Note: the PDK is modified. The flow below ran on ASAP7 with modified .lib files, in which the cells' delays, pin capacitances and power were randomly rescaled. The results are therefore not those of the original ASAP7. The other PDK files (.lef, .gds, wire RC) are unchanged.

===== src/rtl/pwm_multi_channel.sv =====
// Multi-channel PWM generator: one shared prescaled timebase (edge or center aligned), per-channel duty compare.
// Latency: pwm_output is registered and lags the counter by one clk; period_end pulses the clk after a boundary tick.
// Backpressure: none; load is a strobe into a single pending slot, applied atomically at the next period boundary.
module pwm_multi_channel #(
    parameter int CHANNELS        = 4,
    parameter int WORD_LENGTH     = 8,
    parameter int PRESCALE_LENGTH = 4
) (
    input  logic                            i_clk,
    input  logic                            i_reset,
    input  logic                            i_start,
    input  logic [PRESCALE_LENGTH-1:0]      i_prescale,
    input  logic [WORD_LENGTH-1:0]          i_period,
    input  logic [CHANNELS*WORD_LENGTH-1:0] i_duty,
    input  logic                            i_center_mode,
    input  logic                            i_load,
    output logic [CHANNELS-1:0]             o_pwm_output,
    output logic                            o_period_end,
    output logic                            o_load_pending
);

    // One complete timebase configuration; pending and active copies share this layout
    typedef struct packed {
        logic                            center;
        logic [PRESCALE_LENGTH-1:0]      prescale;
        logic [WORD_LENGTH-1:0]          period;
        logic [CHANNELS*WORD_LENGTH-1:0] duty;
    } cfg_t;

    typedef enum logic {
        ST_IDLE = 1'b0,
        ST_RUN  = 1'b1
    } state_t;

    typedef enum logic {
        DIR_UP   = 1'b0,
        DIR_DOWN = 1'b1
    } dir_t;

    localparam logic [WORD_LENGTH-1:0]     CNT_ONE = WORD_LENGTH'(1);
    localparam logic [PRESCALE_LENGTH-1:0] PRE_ONE = PRESCALE_LENGTH'(1);

    // FSM
    state_t r_state;
    state_t w_state_nxt;
    logic   w_run;

    // Timebase
    logic [PRESCALE_LENGTH-1:0] r_pre;
    logic [WORD_LENGTH-1:0]     r_cnt;
    dir_t                       r_dir;
    logic                       w_tick;
    logic [WORD_LENGTH-1:0]     w_cnt_nxt;
    dir_t                       w_dir_nxt;
    logic                       w_boundary;

    // Settings
    cfg_t w_cfg_in;
    cfg_t r_cfg_pend;
    cfg_t r_cfg_act;
    logic r_load_pending;

    // Outputs
    logic [CHANNELS-1:0] w_cmp;
    logic [CHANNELS-1:0] r_pwm;
    logic                r_period_end;

    assign w_cfg_in = '{center:   i_center_mode,
                        prescale: i_prescale,
                        period:   i_period,
                        duty:     i_duty};

    // State register
    always_ff @(posedge i_clk or negedge i_reset) begin
        if (!i_reset) begin
            r_state <= ST_IDLE;
        end else begin
            r_state <= w_state_nxt;
        end
    end

    // Next state; w_run marks an edge on which the timebase actually advances.
    // A RUN cycle with start low behaves like IDLE so the abort is immediate.
    always_comb begin
        w_state_nxt = r_state;
        w_run       = 1'b0;
        case (r_state)
            ST_IDLE: begin
                if (i_start) begin
                    w_state_nxt = ST_RUN;
                end
            end
            ST_RUN: begin
                if (i_start) begin
                    w_run = 1'b1;
                end else begin
                    w_state_nxt = ST_IDLE;
                end
            end
            default: begin
                w_state_nxt = ST_IDLE;
            end
        endcase
    end

    // Counter successor for the active mode; only consumed on a tick.
    // Returning to zero always re-arms the up direction, which also covers P changes at a boundary.
    always_comb begin
        w_tick    = w_run && (r_pre == r_cfg_act.prescale);
        w_cnt_nxt = r_cnt;
        w_dir_nxt = r_dir;
        if (!r_cfg_act.center) begin
            w_cnt_nxt = (r_cnt >= r_cfg_act.period) ? '0 : (r_cnt + CNT_ONE);
        end else if (r_dir == DIR_UP) begin
            if (r_cnt >= r_cfg_act.period) begin
                w_cnt_nxt = (r_cfg_act.period == '0) ? '0 : (r_cfg_act.period - CNT_ONE);
                w_dir_nxt = DIR_DOWN;
            end else begin
                w_cnt_nxt = r_cnt + CNT_ONE;
            end
        end else begin
            w_cnt_nxt = (r_cnt == '0) ? '0 : (r_cnt - CNT_ONE);
        end
        if (w_cnt_nxt == '0) begin
            w_dir_nxt = DIR_UP;
        end
        w_boundary = w_tick && (w_cnt_nxt == '0);
    end

    // Prescaler, counter and direction; all cleared whenever the timebase is not running
    always_ff @(posedge i_clk or negedge i_reset) begin
        if (!i_reset) begin
            r_pre <= '0;
            r_cnt <= '0;
            r_dir <= DIR_UP;
        end else if (!w_run) begin
            r_pre <= '0;
            r_cnt <= '0;
            r_dir <= DIR_UP;
        end else if (w_tick) begin
            r_pre <= '0;
            r_cnt <= w_cnt_nxt;
            r_dir <= w_dir_nxt;
        end else begin
            r_pre <= r_pre + PRE_ONE;
        end
    end

    // Unsigned per-channel compare against the active duty values
    always_comb begin
        w_cmp = '0;
        for (int i = 0; i < CHANNELS; i++) begin
            w_cmp[i] = (r_cnt < r_cfg_act.duty[i*WORD_LENGTH +: WORD_LENGTH]);
        end
    end

    // Registered waveforms and boundary pulse; forced low outside RUN
    always_ff @(posedge i_clk or negedge i_reset) begin
        if (!i_reset) begin
            r_pwm        <= '0;
            r_period_end <= 1'b0;
        end else if (!w_run) begin
            r_pwm        <= '0;
            r_period_end <= 1'b0;
        end else begin
            r_pwm        <= w_cmp;
            r_period_end <= w_boundary;
        end
    end

    // Pending slot always follows a load strobe, in any state
    always_ff @(posedge i_clk or negedge i_reset) begin
        if (!i_reset) begin
            r_cfg_pend <= '0;
        end else if (i_load) begin
            r_cfg_pend <= w_cfg_in;
        end
    end

    // Active settings: transparent to loads while idle, swapped only at a boundary while running.
    // A load on the boundary edge lands in pending, so the swap uses the previous capture.
    always_ff @(posedge i_clk or negedge i_reset) begin
        if (!i_reset) begin
            r_cfg_act <= '0;
        end else if (!w_run) begin
            r_cfg_act <= i_load ? w_cfg_in : r_cfg_pend;
        end else if (w_boundary && r_load_pending) begin
            r_cfg_act <= r_cfg_pend;
        end
    end

    // Pending flag: set by a load while running, cleared by the boundary that consumes it
    always_ff @(posedge i_clk or negedge i_reset) begin
        if (!i_reset) begin
            r_load_pending <= 1'b0;
        end else if (!w_run) begin
            r_load_pending <= 1'b0;
        end else if (i_load) begin
            r_load_pending <= 1'b1;
        end else if (w_boundary) begin
            r_load_pending <= 1'b0;
        end
    end

    assign o_pwm_output   = r_pwm;
    assign o_period_end   = r_period_end;
    assign o_load_pending = r_load_pending;

endmodule


===== config.mk =====
export PLATFORM = asap7
export DESIGN_NAME = pwm_multi_channel
export DESIGN_NICKNAME = d
export VERILOG_FILES = /design/src/rtl/pwm_multi_channel.sv
export SDC_FILE = /design/constraint.sdc
export NUM_CORES = 1
export LEC_CHECK = 0
export ABC_AREA = 1
export BC_NLDM_LIB_FILES = /design/modified/asap7sc7p5t_AO_RVT_FF_nldm_211120.lib /design/modified/asap7sc7p5t_INVBUF_RVT_FF_nldm_220122.lib /design/modified/asap7sc7p5t_OA_RVT_FF_nldm_211120.lib /design/modified/asap7sc7p5t_SIMPLE_RVT_FF_nldm_211120.lib /design/modified/asap7sc7p5t_SEQ_RVT_FF_nldm_220123.lib
export BUFFER_PORTS_ARGS = -buffer_cell BUFx3_ASAP7_75t_R
export CORE_ASPECT_RATIO = 0.6
export CORE_MARGIN = 3
export CORE_UTILIZATION = 47
export CORNER = BC
export CTS_BUF_LIST = BUFx2_ASAP7_75t_R
export DETAILED_ROUTE_END_ITERATION = 10
export PLACE_DENSITY_LB_ADDON = 0.1
export SYNTH_ARGS = -nofsm -noshare
export SYNTH_HDL_FRONTEND = slang
export SYNTH_SLANG_ARGS = --single-unit
export TNS_END_PERCENT = 50

===== constraint.sdc =====
# times in ps, capacitances in fF
create_clock -name i_clk -period 245 [get_ports i_clk]
set_input_delay 24.5 -clock i_clk [delete_from_list [all_inputs] [get_ports i_clk]]
set_output_delay 24.5 -clock i_clk [all_outputs]
set_load 5 [all_outputs]

===== asap7_excerpts/config.mk =====
# From asap7/config.mk (excerpt)
# The design's config.mk overrides what is set with ?=.
export DONT_USE_CELLS          = *x1p*_ASAP7* *xp*_ASAP7*
export DONT_USE_CELLS          += SDF* ICG*
export PLACE_DENSITY ?= 0.60
export MIN_ROUTING_LAYER       ?= M2
export MIN_CLK_ROUTING_LAYER   ?= M4
export MAX_ROUTING_LAYER       ?= M7

===== asap7_excerpts/tech.lef =====
# From asap7/lef/asap7_tech_1x_201209.lef (excerpt)
LAYER M2
  TYPE ROUTING ;
  DIRECTION HORIZONTAL ;
  WIDTH 0.018 ;
  PITCH 0.045 0.036 ;
END M2
LAYER M3
  TYPE ROUTING ;
  DIRECTION VERTICAL ;
  PITCH 0.036 ;
  WIDTH 0.018 ;
END M3
LAYER M4
  TYPE ROUTING ;
  DIRECTION HORIZONTAL ;
  PITCH 0.048 ;
  WIDTH 0.024 ;
END M4
LAYER M5
  TYPE ROUTING ;
  DIRECTION VERTICAL ;
  PITCH 0.048 ;
  WIDTH 0.024 ;
END M5
LAYER M6
  TYPE ROUTING ;
  DIRECTION HORIZONTAL ;
  PITCH 0.064 ;
  WIDTH 0.032 ;
END M6
LAYER M7
  TYPE ROUTING ;
  DIRECTION VERTICAL ;
  PITCH 0.064 ;
  WIDTH 0.032 ;
  TYPE ROUTING ;
  DIRECTION VERTICAL ;
END M7
# From asap7/lef/asap7sc7p5t_28_R_1x_220121a.lef (excerpt)
SITE asap7sc7p5t
  CLASS CORE ;
  SIZE 0.054 BY 0.270 ;
END asap7sc7p5t

===== asap7_excerpts/setRC.tcl =====
# From asap7/setRC.tcl (excerpt)
# Resistance in kohm and capacitance in fF, per um of wire. Final timing uses extracted values instead.
set_layer_rc -layer M2 -resistance 4.62311E-02 -capacitance 1.84542E-01
set_layer_rc -layer M3 -resistance 3.63251E-02 -capacitance 1.53955E-01
set_layer_rc -layer M4 -resistance 2.03083E-02 -capacitance 1.89434E-01
set_layer_rc -layer M5 -resistance 1.93005E-02 -capacitance 1.71593E-01
set_layer_rc -layer M6 -resistance 1.18619E-02 -capacitance 1.76146E-01
set_layer_rc -layer M7 -resistance 1.25311E-02 -capacitance 1.47030E-01
set_wire_rc -signal -resistance 3.23151E-02 -capacitance 1.73323E-01
set_wire_rc -clock -resistance 5.13971E-02 -capacitance 1.44549E-01

===== asap7_excerpts/modified/cells.lib =====
/* modified .lib: these are not the original PDK's values */
/* An excerpt, not the whole library; the values are the modified ones that the flow read. Cells:
   for some kinds of gate, the type with the most instances after synthesis (run 1). Some cells of
   the worst setup path after synthesis (run 1) are included. Some of that path's arcs have their
   delay table, with only the index points near the path's slews and loads. The other tables are
   samples, cut to their first index points. All files have the units and conditions of the first.
   Everything else is left out. */
/* /design/modified/asap7sc7p5t_AO_RVT_FF_nldm_211120.lib (modified) */
library (asap7sc7p5t_AO_RVT_FF_nldm_211120) {
  delay_model : table_lookup;
  capacitive_load_unit (1,ff);
  leakage_power_unit : "1pW";
  time_unit : "1ps";
  voltage_unit : "1V";
  input_threshold_pct_fall : 50;
  input_threshold_pct_rise : 50;
  nom_voltage : 0.77;
  output_threshold_pct_fall : 50;
  output_threshold_pct_rise : 50;
  slew_lower_threshold_pct_fall : 10;
  slew_lower_threshold_pct_rise : 10;
  slew_upper_threshold_pct_fall : 90;
  slew_upper_threshold_pct_rise : 90;
  lu_table_template (delay_template_7x7_x1) {
    variable_1 : input_net_transition;
    variable_2 : total_output_net_capacitance;
  }
  cell (AO21x1_ASAP7_75t_R) {
    area : 0.08748;
    leakage_power () {
      value : 30.3456;
    }
    pin (Y) {
      direction : output;
      function : "(A1 * A2) + (B)";
      max_capacitance : 46.08;
      timing () {
        related_pin : "A1";
        timing_sense : positive_unate;
        timing_type : combinational;
        cell_rise (delay_template_7x7_x1) {
          index_1 ("5, 10, 20");
          index_2 ("0.72, 1.44");
          values ( \
            "8.85996, 10.4944", \
            "9.49082, 11.128", \
            "10.5353, 12.2024" \
          );
        }
      }
    }
    pin (A1) {
      direction : input;
      capacitance : 0.663409;
    }
    pin (A2) {
      direction : input;
      capacitance : 0.678565;
    }
    pin (B) {
      direction : input;
      capacitance : 0.678875;
    }
  }
}
/* /design/modified/asap7sc7p5t_INVBUF_RVT_FF_nldm_220122.lib (modified) */
library (asap7sc7p5t_INVBUF_RVT_FF_nldm_211120) {
  lu_table_template (delay_template_7x7_x1) {
    variable_1 : input_net_transition;
    variable_2 : total_output_net_capacitance;
  }
  cell (BUFx2_ASAP7_75t_R) {
    area : 0.0729;
    leakage_power () {
      value : 67.8433;
    }
    pin (Y) {
      direction : output;
      function : "A";
      max_capacitance : 92.16;
    }
    pin (A) {
      direction : input;
      capacitance : 0.652057;
    }
  }
  cell (BUFx4f_ASAP7_75t_R) {
    area : 0.11664;
    pin (Y) {
      direction : output;
      function : "A";
      max_capacitance : 184.32;
      timing () {
        related_pin : "A";
        timing_sense : positive_unate;
        timing_type : combinational;
        cell_rise (delay_template_7x7_x1) {
          index_1 ("20, 40");
          index_2 ("5.76, 11.52");
          values ( \
            "16.5572, 20.162", \
            "19.7251, 23.4099" \
          );
        }
      }
    }
    pin (A) {
      direction : input;
      capacitance : 1.23164;
    }
  }
  cell (INVx1_ASAP7_75t_R) {
    area : 0.04374;
    leakage_power () {
      value : 13.6988;
    }
    pin (Y) {
      direction : output;
      function : "!A";
      max_capacitance : 46.08;
      timing () {
        related_pin : "A";
        timing_sense : negative_unate;
        timing_type : combinational;
        cell_rise (delay_template_7x7_x1) {
          index_1 ("10, 20, 40");
          index_2 ("0.72, 1.44, 2.88");
          values ( \
            "6.15016, 8.15834, 11.707", \
            "8.0783, 10.7458, 14.9491", \
            "10.7718, 14.3092, 19.9399" \
          );
        }
      }
    }
    pin (A) {
      direction : input;
      capacitance : 0.909342;
    }
  }
}
/* /design/modified/asap7sc7p5t_OA_RVT_FF_nldm_211120.lib (modified) */
library (asap7sc7p5t_OA_RVT_FF_nldm_211120) {
  lu_table_template (delay_template_7x7_x1) {
    variable_1 : input_net_transition;
    variable_2 : total_output_net_capacitance;
  }
  power_lut_template (power_template_7x7_x1) {
    variable_1 : input_transition_time;
    variable_2 : total_output_net_capacitance;
  }
  cell (OAI21x1_ASAP7_75t_R) {
    area : 0.11664;
    leakage_power () {
      value : 41.2086;
    }
    pin (Y) {
      direction : output;
      function : "(!A1 * !A2) + (!B)";
      max_capacitance : 46.08;
      timing () {
        related_pin : "A1";
        timing_sense : negative_unate;
        timing_type : combinational;
        cell_fall (delay_template_7x7_x1) {
          index_1 ("10, 20");
          index_2 ("1.44, 2.88");
          values ( \
            "5.08605, 6.95832", \
            "5.88328, 8.0171" \
          );
        }
      }
      internal_power () {
        related_pin : "B";
        when : "(!A1 * A2)";
        rise_power (power_template_7x7_x1) {
          index_1 ("5, 10");
          index_2 ("0.72, 1.44, 2.88");
          values ( \
            "0.694913, 0.70835, 0.727038", \
            "0.678815, 0.686923, 0.704055" \
          );
        }
      }
    }
    pin (A1) {
      direction : input;
      capacitance : 1.31356;
    }
    pin (A2) {
      direction : input;
      capacitance : 1.14366;
    }
    pin (B) {
      direction : input;
      capacitance : 1.46162;
    }
  }
}
/* /design/modified/asap7sc7p5t_SIMPLE_RVT_FF_nldm_211120.lib (modified) */
library (asap7sc7p5t_SIMPLE_RVT_FF_nldm_250407) {
  lu_table_template (delay_template_7x7) {
    variable_1 : input_net_transition;
    variable_2 : total_output_net_capacitance;
  }
  power_lut_template (power_template_7x7) {
    variable_1 : input_transition_time;
    variable_2 : total_output_net_capacitance;
  }
  cell (AND2x2_ASAP7_75t_R) {
    area : 0.08748;
    cell_leakage_power : 54.8337;
    leakage_power () {
      value : 54.8337;
    }
    pin (Y) {
      direction : output;
      function : "(A * B)";
      max_capacitance : 92.16;
      internal_power () {
        related_pin : "B";
        rise_power (power_template_7x7) {
          index_1 ("5, 10");
          index_2 ("1.44, 2.88");
          values ( \
            "1.051, 1.0861", \
            "1.03511, 1.06579" \
          );
        }
      }
    }
    pin (A) {
      direction : input;
      capacitance : 0.537251;
    }
    pin (B) {
      direction : input;
      capacitance : 0.54816;
    }
  }
  cell (AND3x1_ASAP7_75t_R) {
    area : 0.08748;
    pin (Y) {
      direction : output;
      function : "(A * B * C)";
      max_capacitance : 46.08;
      timing () {
        related_pin : "A";
        timing_sense : positive_unate;
        timing_type : combinational;
        cell_rise (delay_template_7x7) {
          index_1 ("10, 20");
          index_2 ("1.44, 2.88");
          values ( \
            "14.7291, 18.0169", \
            "16.6143, 19.9124" \
          );
        }
      }
    }
    pin (A) {
      direction : input;
      capacitance : 0.620656;
    }
    pin (B) {
      direction : input;
      capacitance : 0.581825;
    }
    pin (C) {
      direction : input;
      capacitance : 0.613146;
    }
  }
  cell (MAJx2_ASAP7_75t_R) {
    area : 0.13122;
    cell_leakage_power : 103.259;
    leakage_power () {
      value : 103.259;
    }
    pin (Y) {
      direction : output;
      function : "(A * B) + (A * C) + (B * C)";
      max_capacitance : 92.16;
      timing () {
        related_pin : "A";
        timing_sense : positive_unate;
        timing_type : combinational;
        cell_rise (delay_template_7x7) {
          index_1 ("5, 10, 20");
          index_2 ("1.44, 2.88, 5.76");
          values ( \
            "14.9038, 17.2096, 21.1541", \
            "16.1991, 18.5013, 22.4363", \
            "18.7614, 21.0568, 24.9826" \
          );
        }
      }
    }
    pin (A) {
      direction : input;
      capacitance : 0.798708;
    }
    pin (B) {
      direction : input;
      capacitance : 1.51335;
    }
    pin (C) {
      direction : input;
      capacitance : 1.30324;
    }
  }
  cell (NAND2x1_ASAP7_75t_R) {
    area : 0.08748;
    cell_leakage_power : 51.116;
    leakage_power () {
      value : 51.116;
    }
    pin (Y) {
      direction : output;
      function : "(!A) + (!B)";
      max_capacitance : 46.08;
      timing () {
        related_pin : "A";
        timing_sense : negative_unate;
        timing_type : combinational;
        cell_rise (delay_template_7x7) {
          index_1 ("5, 10");
          index_2 ("0.72, 1.44");
          values ( \
            "7.057, 8.87905", \
            "8.54852, 10.3815" \
          );
        }
      }
    }
    pin (A) {
      direction : input;
      capacitance : 1.26241;
    }
    pin (B) {
      direction : input;
      capacitance : 1.26424;
    }
  }
  cell (NOR2x1_ASAP7_75t_R) {
    area : 0.08748;
    cell_leakage_power : 36.2396;
    leakage_power () {
      value : 36.2396;
    }
    pin (Y) {
      direction : output;
      function : "(!A * !B)";
      max_capacitance : 46.08;
      timing () {
        related_pin : "A";
        timing_sense : negative_unate;
        timing_type : combinational;
        cell_rise (delay_template_7x7) {
          index_1 ("5, 10");
          index_2 ("0.72, 1.44, 2.88");
          values ( \
            "5.97205, 7.63477, 10.8868", \
            "7.04476, 8.76055, 12.0289" \
          );
        }
      }
    }
    pin (A) {
      direction : input;
      capacitance : 1.38359;
    }
    pin (B) {
      direction : input;
      capacitance : 1.40232;
    }
  }
  cell (OR2x2_ASAP7_75t_R) {
    area : 0.08748;
    pin (Y) {
      direction : output;
      function : "(A) + (B)";
      max_capacitance : 92.16;
      timing () {
        related_pin : "B";
        timing_sense : positive_unate;
        timing_type : combinational;
        cell_fall (delay_template_7x7) {
          index_1 ("5, 10");
          index_2 ("1.44, 2.88");
          values ( \
            "9.4105, 10.8299", \
            "10.2751, 11.697" \
          );
        }
      }
    }
    pin (A) {
      direction : input;
      capacitance : 0.729131;
    }
    pin (B) {
      direction : input;
      capacitance : 0.726493;
    }
  }
  cell (OR4x1_ASAP7_75t_R) {
    area : 0.10206;
    cell_leakage_power : 25.9502;
    leakage_power () {
      value : 25.9502;
    }
    pin (Y) {
      direction : output;
      function : "(A) + (B) + (C) + (D)";
      max_capacitance : 46.08;
    }
    pin (A) {
      direction : input;
      capacitance : 0.834301;
    }
    pin (B) {
      direction : input;
      capacitance : 0.779329;
    }
    pin (C) {
      direction : input;
      capacitance : 0.777664;
    }
    pin (D) {
      direction : input;
      capacitance : 0.800663;
    }
  }
  cell (TIEHIx1_ASAP7_75t_R) {
    area : 0.04374;
    cell_leakage_power : 0.380532;
    leakage_power () {
      value : 0.380532;
    }
    pin (H) {
      direction : output;
      function : "1";
    }
  }
  cell (XOR2x2_ASAP7_75t_R) {
    area : 0.16038;
    cell_leakage_power : 119.867;
    leakage_power () {
      value : 119.867;
    }
    pin (Y) {
      direction : output;
      function : "(A * !B) + (!A * B)";
      max_capacitance : 92.16;
      timing () {
        related_pin : "A";
        timing_sense : non_unate;
        timing_type : combinational;
        cell_rise (delay_template_7x7) {
          index_1 ("5, 10");
          index_2 ("1.44, 2.88, 5.76");
          values ( \
            "19.0114, 21.1391, 24.7611", \
            "20.2191, 22.3502, 25.9714" \
          );
        }
      }
    }
    pin (A) {
      direction : input;
      capacitance : 1.20495;
    }
    pin (B) {
      direction : input;
      capacitance : 1.30891;
    }
  }
}
/* /design/modified/asap7sc7p5t_SEQ_RVT_FF_nldm_220123.lib (modified) */
library (asap7sc7p5t_SEQ_RVT_FF_nldm_220123) {
  lu_table_template (delay_template_7x7) {
    variable_1 : input_net_transition;
    variable_2 : total_output_net_capacitance;
  }
  power_lut_template (passive_power_template_7x1) {
    variable_1 : input_transition_time;
  }
  cell (DFFASRHQNx1_ASAP7_75t_R) {
    area : 0.37908;
    leakage_power () {
      value : 120.123;
    }
    pin (QN) {
      direction : output;
      function : "IQN";
      max_capacitance : 46.08;
      timing () {
        related_pin : "CLK";
        timing_sense : non_unate;
        timing_type : rising_edge;
        cell_rise (delay_template_7x7) {
          index_1 ("5, 10");
          index_2 ("2.88, 5.76, 11.52");
          values ( \
            "27.7832, 33.59, 43.4678", \
            "28.7, 34.5056, 44.4056" \
          );
        }
      }
    }
    pin (CLK) {
      direction : input;
      capacitance : 0.523278;
      internal_power () {
        when : "(!D * !RESETN * !SETN * !QN)";
        rise_power (passive_power_template_7x1) {
          index_1 ("5, 10, 20");
          values ( \
            "0.578685, 0.570312, 0.562202" \
          );
        }
      }
    }
    pin (D) {
      direction : input;
      capacitance : 0.648366;
    }
    pin (RESETN) {
      direction : input;
      capacitance : 0.835025;
    }
    pin (SETN) {
      direction : input;
      capacitance : 1.21104;
    }
    ff (IQN,IQNN) {
      clear : "!SETN";
      clocked_on : "CLK";
      next_state : "!D";
      preset : "!RESETN";
    }
  }
}

Results with the modified .lib:
=== Cells and area after synthesis (run 1), for the excerpt's cell types ===
{| class="wikitable"
|+ Instances and area
! library cell !! count !! area of all instances (um^2)
|-
| OAI21x1 || 123 || 14.347
|-
| DFFASRHQNx1 || 110 || 41.699
|-
| AND2x2 || 110 || 9.623
|-
| INVx1 || 97 || 4.243
|-
| AO21x1 || 53 || 4.636
|-
| AND3x1 || 50 || 4.374
|-
| BUFx2 || 31 || 2.260
|-
| NOR2x1 || 22 || 1.925
|-
| NAND2x1 || 20 || 1.750
|-
| XOR2x2 || 10 || 1.604
|-
| OR4x1 || 10 || 1.021
|-
| MAJx2 || 6 || 0.787
|-
| OR2x2 || 6 || 0.525
|-
| BUFx4f || 2 || 0.233
|-
| TIEHIx1 || 1 || 0.044
|-
| types not in the excerpt (21) || 91 || 12.247
|-
| total || 742 || 101.316
|}

=== Worst setup path after synthesis (run 1), arc by arc ===
OpenSTA, ideal clock, no wires.

* Path type: reg2reg
* Clock arrival at the launching flip-flop: 0.0 ps

{| class="wikitable"
|+ Arc by arc
! library cell !! timing arc !! edges !! slew at the input (ps) !! output load (fF) !! cell delay (ps)
|-
| DFFASRHQNx1 || CLK -> QN || rise -> rise || 0.0 || 5.33 || 31.8
|-
| BUFx4f || A -> Y || rise -> rise || 24.8 || 10.45 || 20.3
|-
| INVx1 || A -> Y || rise -> fall || 16.7 || 1.33 || 8.4
|-
| OR4x1 || B -> Y || fall -> fall || 10.0 || 3.59 || 19.8
|-
| OR4x1 || A -> Y || fall -> fall || 14.0 || 3.43 || 19.1
|-
| INVx1 || A -> Y || fall -> rise || 13.7 || 1.27 || 8.6
|-
| AND3x1 || A -> Y || rise -> rise || 10.6 || 2.65 || 17.6
|-
| OAI21x1 || A1 -> Y || rise -> fall || 15.1 || 1.53 || 5.6
|-
| OR2x2 || B -> Y || fall -> fall || 8.1 || 0.83 || 9.3
|-
| OR4x1 || A -> Y || fall -> fall || 3.8 || 2.71 || 16.5
|-
| OAI21x1 || A2 -> Y || fall -> rise || 11.5 || 2.94 || 9.3
|-
| BUFx12f || A -> Y || rise -> rise || 14.7 || 20.73 || 16.6
|-
| BUFx12f || A -> Y || rise -> rise || 14.0 || 14.61 || 15.0
|-
| OAI21x1 || B -> Y || rise -> fall || 10.8 || 1.46 || 6.0
|-
| OAI21x1 || B -> Y || fall -> rise || 7.4 || 0.65 || 3.1
|}

* Data arrival time: 207.0 ps
* Data required time: 236.1 ps
* Path slack: 29.1 ps

Results with the modified .lib:
==> key figures, run 1 <==
Outcome
  • Outcome: completed

Critical path
  • Crit-path max cell delay: 36 ps
  • Top cell family by delay on the critical path: buffers and inverters
  • Kind of launch point of the worst setup path: flip-flop
  • Worst Path Buf+Inv: 6
  • Worst Path Arrival: 279 ps
  • Slowest-stage cell, CP: DFFASRHQNx1_ASAP7_75t_R
  • Kind of capture point of the worst setup path: flip-flop
  • Ordered cell list for the critical path: BUFx6f > NAND2x1 > AO21x1 > OAI21x1 > INVx1 > OAI21x1 > BUFx6f > NAND2x1 > OAI21x1 > OAI21x1 > OR2x2 > OR4x1 > OAI21x1 > BUFx6f > BUFx6f > BUFx6f > OAI21x1
  • Maximum fanout along the worst path: 12
  • Flop2flop setup slack: 5 ps
  • WS Path Type: reg2reg
  • CP most frequent cell: OAI21x1_ASAP7_75t_R
  • Data required time of the worst path: 284 ps

Pwr
  • Portion of total power attributed to combinational logic: 33.7%
  • Design internal power: 1.53 mW
  • Power per standard cell area: 17400 nW/µm²
  • Psw: 0.609 mW
  • Share of total power consumed by net switching: 28.5%
  • Proportion of power drawn by flip-flops and latches: 50.1%
  • Relative contribution of the clock network to total power: 16.2%
  • Worst IR drop on VDD: 0.00607 V
  • Lkg Pwr: 41.5 nW
  • Sum of internal, switching and leakage power: 2.14 mW

Logic synthesis
  • Share of the synthesized area in the top cell type: 41.2%
  • Largest family of logic cells by synthesized area: compound AO/OA/AOI/OAI gates
  • Synthesized-area fraction occupied by ao, oa, aoi and oai cells: 26.1%
  • Primary FF master, synth: DFFASRHQNx1_ASAP7_75t_R
  • Cell taking the most area after synthesis: DFFASRHQNx1_ASAP7_75t_R
  • Mean instance size in the synthesized netlist: 0.137 µm²
  • Fraction of the mapped netlist area in adder cells: 0.777%
  • Simple logic cell fraction of the synthesized area: 19.8%
  • Seq/Total Area, Yosys: 41.2%
  • Synthesized area: 101 µm²
  • Number of unique standard cell types used by synthesis: 36
  • Top area cells in the synthesized netlist: DFFASRHQNx1_ASAP7_75t_R (41%), OAI21x1_ASAP7_75t_R (14%), AND2x2_ASAP7_75t_R (9.5%)
  • Count of mapped cells out of synthesis: 742
  • Share of flip-flops with an asynchronous set or reset: 100%
  • Yosys synthesis warning count: 1
  • Xor/xnor cell area share of the yosys netlist: 2.23%
  • Number of flip-flops and latches in the synthesized netlist: 110

Die
  • Starting density of the core: 48.4%
  • Top Ports: 55
  • Die height: 17.4 µm
  • DIE AREA: 434 µm²
  • Chip width: 25.0 µm
  • Num rows: 41
  • Core box area: 209 µm²

Global routing
  • Vias in the first global route: 6631
  • First-pass GRT wire length: 3480 µm
  • Largest net degree at the start of global routing: 47
  • All-layer global routing usage: 6.14%
  • Global route total overflow: 0

Detailed routing
  • Count of antenna-violating nets left after detailed routing: 0
  • Detailed-route wire length: 2260 µm
  • Vias: 7436
  • Initial detailed-routing violation count: 148
  • Avg WL per Cell: 2.05 µm
  • # DRC: 0
  • Detail Route M4 WL: 266 µm
  • Post-DR vias/cell: 6.73
  • Detailed-routed wire length on M3: 965 µm
  • Detailed Routing Iterations Pass 1: 4
  • M2 layer wirelength in the final routing: 939 µm

Clocking
  • Number of buffers created by CTS: 9
  • TritonCTS clock tree: done
  • CTS Sinks: 110
  • Register clock-pin slew on the reported worst setup and hold paths: 35 ps
  • Clock insertion delay at the later pin of the skew report: 50 ps
  • Maximum buffer depth of the clock tree: 2
  • Cell chosen for the clock root: BUFx2_ASAP7_75t_R
  • CTS H-tree lvls: 3

Timing
  • Transition time of the tightest slew-check pin: 92.1 ps
  • Hold violation total from the final report: 0
  • Setup Viol. Count Final: 0
  • Final clock period utilization by the worst path: 98.1%
  • Achievable clock frequency: 4160 MHz
  • Relative slew slack: 71.2%
  • Pins over their slew limit: 0
  • Clock skew: 6.66 ps
  • Final critical-path required period: 240 ps

Cells and area
  • Number of nets in the layout: 1067
  • Share of cells above drive strength 1: 37.5%
  • Cell Count, Final, Fillers Out: 1105
  • Post-route cell area: 123 µm²
  • Layout overhead on the synthesized area: 21.2%
  • Antenna fix cells: 0

Flow run
  • Max Cap Violations: 0

Placed design
  • DPL Wire Length: 1600 µm
  • Number of cells after detailed placement: 978
  • Number of input and output port buffers inserted: 54
  • GPL Wtd Cong: 0.597
  • Area of placed instances: 112 µm²

Min path
  • Worst min path class: in2reg
Yosys cell counts (2+ instances only):
| library cell | instances |
|---|---|
| BUFx12f_ASAP7_75t_R | 6 |
| OA211x2_ASAP7_75t_R | 2 |
| NAND2x1_ASAP7_75t_R | 20 |
| BUFx4f_ASAP7_75t_R | 2 |
| MAJx2_ASAP7_75t_R | 6 |
| AND4x1_ASAP7_75t_R | 3 |
| AOI21x1_ASAP7_75t_R | 11 |
| OR2x2_ASAP7_75t_R | 6 |
| OAI21x1_ASAP7_75t_R | 123 |
| INVx2_ASAP7_75t_R | 3 |
| OAI22x1_ASAP7_75t_R | 5 |
| DFFASRHQNx1_ASAP7_75t_R | 110 |
| BUFx2_ASAP7_75t_R | 31 |
| OA22x2_ASAP7_75t_R | 5 |
| NOR2x1_ASAP7_75t_R | 22 |
| XNOR2x2_ASAP7_75t_R | 3 |
| OA21x2_ASAP7_75t_R | 14 |
| XOR2x2_ASAP7_75t_R | 10 |
| AO21x1_ASAP7_75t_R | 53 |
| BUFx3_ASAP7_75t_R | 4 |
| OR4x1_ASAP7_75t_R | 10 |
| AOI221x1_ASAP7_75t_R | 3 |
| INVx1_ASAP7_75t_R | 97 |
| AO22x1_ASAP7_75t_R | 10 |
| AND2x2_ASAP7_75t_R | 110 |
| BUFx6f_ASAP7_75t_R | 7 |
| AND3x1_ASAP7_75t_R | 50 |
| AOI211x1_ASAP7_75t_R | 3 |
| OR3x1_ASAP7_75t_R | 3 |
| AOI22x1_ASAP7_75t_R | 4 |
per-stage QoR:
step                worst slack, ps  util (%)  hold WS [ps]  setup TNS (ps)
floorplan                      29.1         -          14.4               0
global placement               15.7      53.7          22.9               0
detailed placement             13.5      53.7          23.2               0
CTS                            8.34      55.9        0.0439               0
global route                  -2.28      58.7         0.250           -16.7
finish                         4.72      58.7          4.89               0
sequential cells by signal (all words and copies together) (netlist names):
| register | count |
|---|---|
| r_cfg_act | 45 |
| r_state | 1 |
| r_pre | 4 |
| r_cnt | 8 |
| o_pwm_output | 4 |
| r_cfg_pend | 45 |
| o_period_end | 1 |
| r_dir | 1 |
| o_load_pending | 1 |
metal layers:
| metal | vias up | GRT usage, % | share of wire [%] |
|---|---|---|---|
| M4 | 51 | 2.42 | 12 |
| M6 | 0 | 0 | 0 |
| M3 | 419 | 10.3 | 43 |
| M5 | 0 | 1.86 | 3.9 |
| M7 | - | 0 | 0 |
| M1 | 2871 | - | - |
| M2 | 4095 | 15.6 | 42 |
power groups by stage:
stage	sequential (mW)	clock (mW)	combinational, mW
after floorplan	1.08	0	0.558
after global placement	1.10	0	0.628
after detailed placement	1.10	0	0.632
after CTS	1.07	0.355	0.659
after global routing	1.08	0.371	0.748
final	1.07	0.347	0.721
logic make-up (layout without fill, tap and decap cells):
group,count (synthesis),after routing
compound gates,233,233
other cells,1,110
buf+inv,152,324
simple gates,226,226
fa+ha+maj,6,6
xor+xnor,14,14
flops,110,110
layout by cell type, fill, tap and decap left out, types with 2 or more instances in the layout:
cell                     instances
INVx1_ASAP7_75t_R               97
XOR2x2_ASAP7_75t_R              10
BUFx2_ASAP7_75t_R               97
AND2x2_ASAP7_75t_R             110
OA22x2_ASAP7_75t_R               5
OA21x2_ASAP7_75t_R              14
AO21x1_ASAP7_75t_R              53
AOI211x1_ASAP7_75t_R             3
OA211x2_ASAP7_75t_R              2
XNOR2x2_ASAP7_75t_R              3
MAJx2_ASAP7_75t_R                6
OR4x1_ASAP7_75t_R               10
BUFx6f_ASAP7_75t_R              12
TIEHIx1_ASAP7_75t_R            110
AOI22x1_ASAP7_75t_R              4
INVx2_ASAP7_75t_R                6
DFFASRHQNx1_ASAP7_75t_R        110
AOI21x1_ASAP7_75t_R             11
OAI22x1_ASAP7_75t_R              5
AND3x1_ASAP7_75t_R              50
BUFx16f_ASAP7_75t_R              2
AND4x1_ASAP7_75t_R               3
OAI21x1_ASAP7_75t_R            123
BUFx12f_ASAP7_75t_R              2
OR2x2_ASAP7_75t_R                6
INVx3_ASAP7_75t_R                3
NOR2x1_ASAP7_75t_R              22
NAND2x1_ASAP7_75t_R             20
AOI221x1_ASAP7_75t_R             3
AO22x1_ASAP7_75t_R              10
OR3x1_ASAP7_75t_R                3
BUFx3_ASAP7_75t_R              102
worst paths after layout:
check	startpoint	cells past startpoint	end
worst min-delay path	i_duty[30]	4	r_cfg_pend[30]
worst max register to register	r_cfg_act[38]	17	r_cfg_act[11]
max in group asynchronous	i_reset	4	r_cfg_act[21]
worst max-delay path	r_cfg_act[38]	17	r_cfg_act[11]
min in group asynchronous	i_reset	3	r_cfg_act[36]
worst min register to register	r_cfg_act[17]	1	r_cfg_act[17]
worst register-to-register path, delay by kind of cell, from the launching register on:
family	cells	stage delay, ps
simple gates	4	40
compound gates	7	61
flops	1	36
buf+inv	6	94
layout make-up:
| type | count | area [µm²] |
|---|---|---|
| fill | 1151 | 86.4 |
| multi-input combinational | 479 | 49.6 |
| sequential | 110 | 41.7 |
| timing repair buffer | 206 | 18.6 |
| tie | 110 | 4.81 |
| inverter | 102 | 4.61 |
| tap | 82 | 2.39 |
| clock buffer | 10 | 0.729 |
| clock inverter | 6 | 0.394 |
repair_timing:
item / CTS / global route
gates resized for setup: 0 / 5
endpoints found under the hold margin: 75 / 38
setup buffers: 0 / 21
hold buffers: 49 / 38
setup endpoints to repair: 0 / 33
No activity file was read; power rests on OpenSTA's default activity.
==> run 2: changes to the inputs <==
==> constraint.sdc (replaced) <==
# times in ps, capacitances in fF
create_clock -name i_clk -period 285 [get_ports i_clk]
set_input_delay 28.5 -clock i_clk [delete_from_list [all_inputs] [get_ports i_clk]]
set_output_delay 28.5 -clock i_clk [all_outputs]
set_load 5 [all_outputs]
Results with the modified .lib:
==> key figures, run 2 (synthesis results as in run 1) <==
Pwr
  • Psw: 0.510 mW (was 0.609 mW)
  • Share of total power consumed by net switching: 28.8% (was 28.5%)
  • Portion of total power attributed to combinational logic: 30.6% (was 33.7%)
  • Power per standard cell area: 15500 nW/µm² (was 17400 nW/µm²)
  • Proportion of power drawn by flip-flops and latches: 52.4% (was 50.1%)
  • Design internal power: 1.26 mW (was 1.53 mW)
  • Lkg Pwr: 34.4 nW (was 41.5 nW)
  • Relative contribution of the clock network to total power: 17.0% (was 16.2%)
  • Sum of internal, switching and leakage power: 1.77 mW (was 2.14 mW)
  • Worst IR drop on VDD: 0.00549 V (was 0.00607 V)

Die
  • Num rows: 41 (unchanged)
  • Chip width: 25.0 µm (unchanged)
  • Top Ports: 55 (unchanged)
  • Core box area: 209 µm² (unchanged)
  • Die height: 17.4 µm (unchanged)
  • DIE AREA: 434 µm² (unchanged)
  • Starting density of the core: 48.4% (unchanged)

Global routing
  • First-pass GRT wire length: 3450 µm (was 3480 µm)
  • Global route total overflow: 0 (unchanged)
  • Vias in the first global route: 6541 (was 6631)
  • All-layer global routing usage: 6.12% (was 6.14%)
  • Largest net degree at the start of global routing: 48 (was 47)

Timing
  • Setup repair after global routing missed its margin: no
  • Achievable clock frequency: 3800 MHz (was 4160 MHz)
  • Setup Viol. Count Final: 0 (unchanged)
  • Post-route setup TNS: 0 ps (unchanged)
  • Pins over their slew limit: 0 (unchanged)
  • Final critical-path required period: 263 ps (was 240 ps)
  • Relative slew slack: 60.9% (was 71.2%)
  • Hold violation total from the final report: 0 (unchanged)
  • Clock skew: 5.89 ps (was 6.66 ps)
  • Transition time of the tightest slew-check pin: 125 ps (was 92.1 ps)
  • Final clock period utilization by the worst path: 92.2% (was 98.1%)

Critical path
  • Worst setup path endpoint: r_cfg_act[0] (was r_cfg_act[11])
  • Kind of capture point of the worst setup path: flip-flop (unchanged)
  • Worst Path Arrival: 302 ps (was 279 ps)
  • Maximum fanout along the worst path: 34 (was 12)
  • Critical Path Start: r_cnt[6] (was r_cfg_act[38])
  • Kind of launch point of the worst setup path: flip-flop (unchanged)
  • Data required time of the worst path: 324 ps (was 284 ps)
  • Source of the worst register-to-register timing path: r_cnt[6] (was r_cfg_act[38])
  • Capturing point of the worst reg2reg path: r_cfg_act[0] (was r_cfg_act[11])
  • Reg2Reg Depth: 14 (was 17)
  • Flop2flop setup slack: 22 ps (was 5 ps)
  • WS Path Type: reg2reg (unchanged)

Detailed routing
  • Initial detailed-routing violation count: 125 (was 148)
  • Post-DR vias/cell: 6.98 (was 6.73)
  • Vias: 7124 (was 7436)
  • Count of antenna-violating nets left after detailed routing: 0 (unchanged)
  • # DRC: 0 (unchanged)
  • Avg WL per Cell: 2.10 µm (was 2.05 µm)
  • Detailed Routing Iterations Pass 1: 3 (was 4)
  • Detailed-route wire length: 2150 µm (was 2260 µm)

Clocking
  • Cell chosen for the clock root: BUFx2_ASAP7_75t_R (unchanged)
  • Register clock-pin slew on the reported worst setup and hold paths: 35 ps (about the same)
  • TritonCTS clock tree: done (unchanged)
  • Number of post-CTS setup repair buffers: 0 (unchanged)
  • CTS Sinks: 110 (unchanged)
  • Number of buffers created by CTS: 9 (unchanged)
  • Post-cts gate resize count: 0 (unchanged)
  • CTS H-tree lvls: 3 (unchanged)
  • Clock insertion delay at the later pin of the skew report: 50 ps (about the same)
  • Maximum buffer depth of the clock tree: 2 (unchanged)

Cells and area
  • Post-route cell area: 114 µm² (was 123 µm²)
  • Commonest non-fill, non-tap cells in the layout: OAI21x1_ASAP7_75t_R (123), AND2x2_ASAP7_75t_R (110), DFFASRHQNx1_ASAP7_75t_R (110), TIEHIx1_ASAP7_75t_R (110), INVx1_ASAP7_75t_R (97) (was OAI21x1_ASAP7_75t_R (123), AND2x2_ASAP7_75t_R (110), DFFASRHQNx1_ASAP7_75t_R (110), TIEHIx1_ASAP7_75t_R (110), BUFx3_ASAP7_75t_R (102))
  • Top Registers: r_cfg_act (45), r_cfg_pend (45), r_cnt (8) (unchanged)
  • Filler Cell Count: 1143 (was 1151)
  • Most common library cell in the layout ignoring fill and taps: OAI21x1_ASAP7_75t_R (unchanged)
  • Final core area utilization: 54.7% (was 58.7%)
  • Antenna fix cells: 0 (unchanged)
  • Share of cells above drive strength 1: 31.9% (was 37.5%)
  • Cell Count, Final, Fillers Out: 1020 (was 1105)
  • Number of nets in the layout: 982 (was 1067)
  • Layout overhead on the synthesized area: 13.0% (was 21.2%)

Placed design
  • Number of input and output port buffers inserted: 54 (unchanged)
  • DPL Wire Length: 1560 µm (was 1600 µm)
  • Area of placed instances: 110 µm² (was 112 µm²)
  • Number of cells after detailed placement: 958 (was 978)
  • GPL Wtd Cong: 0.577 (was 0.597)

Min path
  • Worst min path class: in2reg (unchanged)

Outcome
  • Outcome: completed (unchanged)

Flow run
  • Max Cap Violations: 0 (unchanged)
==> run 2: final cells by class <==
cell class / instances / area, µm² / area share (%)
flip-flops and latches: 110 / 41.7 / 36.4
repair buffers: 121 / 10.3 / 8.97
tie cells: 110 / 4.81 / 4.20
inverters: 102 / 4.58 / 4.00
clock inverters: 5 / 0.350 / 0.306
well taps: 82 / 2.39 / 2.09
clock buffers: 11 / 0.802 / 0.701
multi-input cells: 479 / 49.6 / 43.3
==> run 2: critical path: stages (launching register included) <==
cell                     delay, ps
DFFASRHQNx1_ASAP7_75t_R         51
AND2x2_ASAP7_75t_R              18
OAI22x1_ASAP7_75t_R              9
NOR2x2_ASAP7_75t_R              12
INVx2_ASAP7_75t_R                6
OAI21x1_ASAP7_75t_R             27
NAND2x1_ASAP7_75t_R             11
OAI21x1_ASAP7_75t_R             10
OAI21x1_ASAP7_75t_R              6
OR2x2_ASAP7_75t_R                9
OR4x1_ASAP7_75t_R               17
OAI21x1_ASAP7_75t_R             10
BUFx6f_ASAP7_75t_R              20
OAI21x1_ASAP7_75t_R             12
OAI21x1_ASAP7_75t_R              4
==> run 2: how the worst min path moves through the flow <==
stage                       start  cells past startpoint              to
floorplan                 i_reset                      0  o_load_pending
global placement     r_cfg_act[9]                      1    r_cfg_act[9]
detailed placement  r_cfg_act[26]                      1   r_cfg_act[26]
CTS                       i_reset                      1  r_cfg_pend[36]
global route           i_duty[12]                      4  r_cfg_pend[12]
finish                    i_start                      3  o_load_pending
==> run 2: power by group through the flow <==
stage | registers, mW | clock network [mW] | logic [mW]
floorplan | 0.933 | 0 | 0.480
global placement | 0.951 | 0 | 0.518
detailed placement | 0.951 | 0 | 0.521
CTS | 0.928 | 0.307 | 0.542
global route | 0.933 | 0.321 | 0.565
finish | 0.928 | 0.301 | 0.542
==> run 2: repair_timing <==
| item | in CTS | in global routing |
|---|---|---|
| hold buffers | 45 | 1 |
| hold endpoints to repair | 45 | 5 |
| setup endpoints to repair | 0 | 0 |
==> run 2: routing by layer <==
| metal | vias to the layer above | wire [µm] | track usage (%) |
|---|---|---|---|
| M1 | 2701 | - | - |
| M2 | 3978 | 888 | 15.0 |
| M3 | 394 | 937 | 10.7 |
| M4 | 49 | 233 | 2.49 |
| M5 | 2 | 85 | 1.92 |
| M6 | 0 | 0 | 0 |
| M7 | - | 0 | 0 |
==> run 2: per-stage QoR <==
step / worst slack, ps / hold WS, ps
after floorplan: 69.1 / 18.4
after CTS: 29.6 / 0.394
final: 22.2 / 5.45
after detailed placement: 34.0 / 22.9
after global placement: 37.6 / 23.0
after global routing: 16.2 / 0.114
==> run 3: changes to the inputs <==
--- a/config.mk
+++ b/config.mk
@@ -7,7 +7,8 @@
 export LEC_CHECK = 0
 export ABC_AREA = 1
 export BC_NLDM_LIB_FILES = /design/modified/asap7sc7p5t_AO_RVT_FF_nldm_211120.lib /design/modified/asap7sc7p5t_INVBUF_RVT_FF_nldm_220122.lib /design/modified/asap7sc7p5t_OA_RVT_FF_nldm_211120.lib /design/modified/asap7sc7p5t_SIMPLE_RVT_FF_nldm_211120.lib /design/modified/asap7sc7p5t_SEQ_RVT_FF_nldm_220123.lib
-export BUFFER_PORTS_ARGS = -buffer_cell BUFx3_ASAP7_75t_R
+export BUFFER_PORTS_ARGS = -buffer_cell BUFx4_ASAP7_75t_R
+export CAP_MARGIN = 20
 export CORE_ASPECT_RATIO = 0.6
 export CORE_MARGIN = 3
 export CORE_UTILIZATION = 47
Results with the modified .lib:
==> key figures, run 3 (synthesis results as in run 1) <==
Global routing
  • Global route total overflow: 0 (unchanged)
  • All-layer global routing usage: 6.00% (was 6.12%)
  • Largest net degree at the start of global routing: 79 (was 48)
  • Vias in the first global route: 6437 (was 6541)
  • First-pass GRT wire length: 3390 µm (was 3450 µm)

Cells and area
  • Share of cells above drive strength 1: 31.2% (was 31.9%)
  • Final core area utilization: 54.9% (was 54.7%)
  • Antenna fix cells: 0 (unchanged)
  • Cell Count, Final, Fillers Out: 1014 (was 1020)
  • Filler Cell Count: 1158 (was 1143)
  • Layout overhead on the synthesized area: 13.4% (was 13.0%)
  • Top Registers: r_cfg_act (45), r_cfg_pend (45), r_cnt (8) (unchanged)
  • Most common library cell in the layout ignoring fill and taps: OAI21x1_ASAP7_75t_R (unchanged)
  • Number of nets in the layout: 976 (was 982)
  • Footprint of the multi-input gates: 49.6 µm² (unchanged)
  • Commonest non-fill, non-tap cells in the layout: OAI21x1_ASAP7_75t_R (123), AND2x2_ASAP7_75t_R (110), DFFASRHQNx1_ASAP7_75t_R (110), TIEHIx1_ASAP7_75t_R (110), INVx1_ASAP7_75t_R (99) (was OAI21x1_ASAP7_75t_R (123), AND2x2_ASAP7_75t_R (110), DFFASRHQNx1_ASAP7_75t_R (110), TIEHIx1_ASAP7_75t_R (110), INVx1_ASAP7_75t_R (97))
  • Post-route cell area: 115 µm² (was 114 µm²)
  • Area occupied by registers: 41.7 µm² (unchanged)

Detailed routing
  • Count of antenna-violating nets left after detailed routing: 0 (unchanged)
  • Detailed-route wire length: 2110 µm (was 2150 µm)
  • Post-DR vias/cell: 6.79 (was 6.98)
  • Detailed Routing Iterations Pass 1: 3 (unchanged)
  • Avg WL per Cell: 2.08 µm (was 2.10 µm)
  • # DRC: 0 (unchanged)
  • Initial detailed-routing violation count: 114 (was 125)
  • Vias: 6885 (was 7124)

Pwr
  • Sum of internal, switching and leakage power: 1.77 mW (about the same)
  • Power per standard cell area: 15400 nW/µm² (was 15500 nW/µm²)
  • Worst IR drop on VDD: 0.00575 V (was 0.00549 V)
  • Lkg Pwr: 34.8 nW (was 34.4 nW)

Clocking
  • CTS Sinks: 110 (unchanged)
  • Number of buffers created by CTS: 9 (unchanged)
  • Cell chosen for the clock root: BUFx2_ASAP7_75t_R (unchanged)
  • TritonCTS clock tree: done (unchanged)
  • Register clock-pin slew on the reported worst setup and hold paths: 37 ps (was 35 ps)
  • CTS H-tree lvls: 3 (unchanged)
  • Maximum buffer depth of the clock tree: 2 (unchanged)
  • Number of post-CTS setup repair buffers: 0 (unchanged)
  • Clock insertion delay at the later pin of the skew report: 51 ps (was 50 ps)

Timing
  • Final critical-path required period: 274 ps (was 263 ps)
  • Relative slew slack: 14.6% (was 60.9%)
  • Pins over their slew limit: 0 (unchanged)
  • Post-route setup TNS: 0 ps (unchanged)
  • Final clock period utilization by the worst path: 96.0% (was 92.2%)
  • Setup repair after global routing missed its margin: no (unchanged)
  • Clock skew: 6.94 ps (was 5.89 ps)
  • Setup Viol. Count Final: 0 (unchanged)
  • Hold violation total from the final report: 0 (unchanged)
  • Achievable clock frequency: 3660 MHz (was 3800 MHz)
  • Transition time of the tightest slew-check pin: 273 ps (was 125 ps)

Die
  • Starting density of the core: 48.4% (unchanged)
  • Num rows: 41 (unchanged)
  • Core box area: 209 µm² (unchanged)
  • Die height: 17.4 µm (unchanged)
  • DIE AREA: 434 µm² (unchanged)
  • Chip width: 25.0 µm (unchanged)
  • Top Ports: 55 (unchanged)

Placed design
  • Number of input and output port buffers inserted: 54 (unchanged)
  • DPL Wire Length: 1530 µm (was 1560 µm)
  • GPL Wtd Cong: 0.586 (was 0.577)
  • Area of placed instances: 111 µm² (was 110 µm²)
  • Number of cells after detailed placement: 953 (was 958)

Critical path
  • Data required time of the worst path: 324 ps (about the same)
  • Slowest-stage cell, CP: DFFASRHQNx1_ASAP7_75t_R (unchanged)
  • Kind of launch point of the worst setup path: flip-flop (unchanged)
  • WS Path Type: reg2reg (unchanged)
  • Crit-path max cell delay: 52 ps (was 51 ps)
  • Worst Path Arrival: 313 ps (was 302 ps)
  • CP most frequent cell: OAI21x1_ASAP7_75t_R (unchanged)
  • Ordered cell list for the critical path: INVx4 > NAND2x1 > AO21x1 > OAI21x1 > AOI21x1 > NOR2x1 > AOI21x1 > OAI21x1 > OR2x2 > OR4x1 > OAI21x1 > BUFx24 > OAI21x1 > OAI21x1 (was AND2x2 > OAI22x1 > NOR2x2 > INVx2 > OAI21x1 > NAND2x1 > OAI21x1 > OAI21x1 > OR2x2 > OR4x1 > OAI21x1 > BUFx6f > OAI21x1 > OAI21x1)
  • Maximum fanout along the worst path: 36 (was 34)
  • Kind of capture point of the worst setup path: flip-flop (unchanged)

Flow run
  • Max Cap Violations: 0 (unchanged)

Min path
  • Worst min path class: in2async (was in2reg)

Outcome
  • Outcome: completed (unchanged)
run 3: worst paths after layout:
| check | from | end | slack (ps) | depth (start not counted) |
|---|---|---|---|---|
| worst min register to register | r_cfg_act[25] | r_cfg_act[25] | 24 | 1 |
| worst max register to register | r_cnt[6] | r_cfg_act[3] | 11 | 14 |
| max in group asynchronous | i_reset | r_cfg_pend[14] | 207 | 1 |
| worst max-delay path | r_cnt[6] | r_cfg_act[3] | 11 | 14 |
| worst min-delay path | i_reset | r_cfg_act[32] | 1 | 1 |
| min in group i_clk | i_start | o_load_pending | 9 | 3 |
run 3: metal layers:
| layer | track usage, % | vias up | wire (µm) |
|---|---|---|---|
| M7 | 0 | - | 0 |
| M3 | 10.8 | 322 | 941 |
| M6 | 0 | 0 | 0 |
| M1 | - | 2689 | - |
| M4 | 2.74 | 47 | 222 |
| M2 | 14.5 | 3827 | 875 |
| M5 | 1.46 | 0 | 69 |
run 3: repair_timing:
item | in CTS | in global routing
setup endpoints to repair | 0 | 0
gates resized for setup | 0 | 0
endpoints found under the hold margin | 23 | 22
hold buffers | 23 | 22
run 3: through the flow:
stage	setup WS (ps)	hold WS [ps]
after global routing	1.48	0.419
after CTS	28.0	0.148
final	11.5	0.960
after floorplan	69.1	18.4
after detailed placement	33.3	22.9
after global placement	38.9	23.0
run 3: cell type report:
type                    count  area share, %
clock buffers              10          0.634
clock inverters             6          0.343
repair buffers            115           9.37
flip-flops and latches    110           36.3
tie cells                 110           4.19
well taps                  82           2.08
inverters                 102           3.98
multi-input cells         479           43.1
run 3: critical path: cells and delay by family (launching register included):
kind | cells | cell delay [ps]
AO/OA/AOI/OAI | 8 | 94
buffers and inverters | 2 | 37
flip-flops | 1 | 52
AND/OR/NAND/NOR | 4 | 50
run 3: power by group:
group / switching [mW] / internal [mW]
Sequential: 0.0603 / 0.869
Combinational: 0.242 / 0.305
Clock: 0.207 / 0.0907
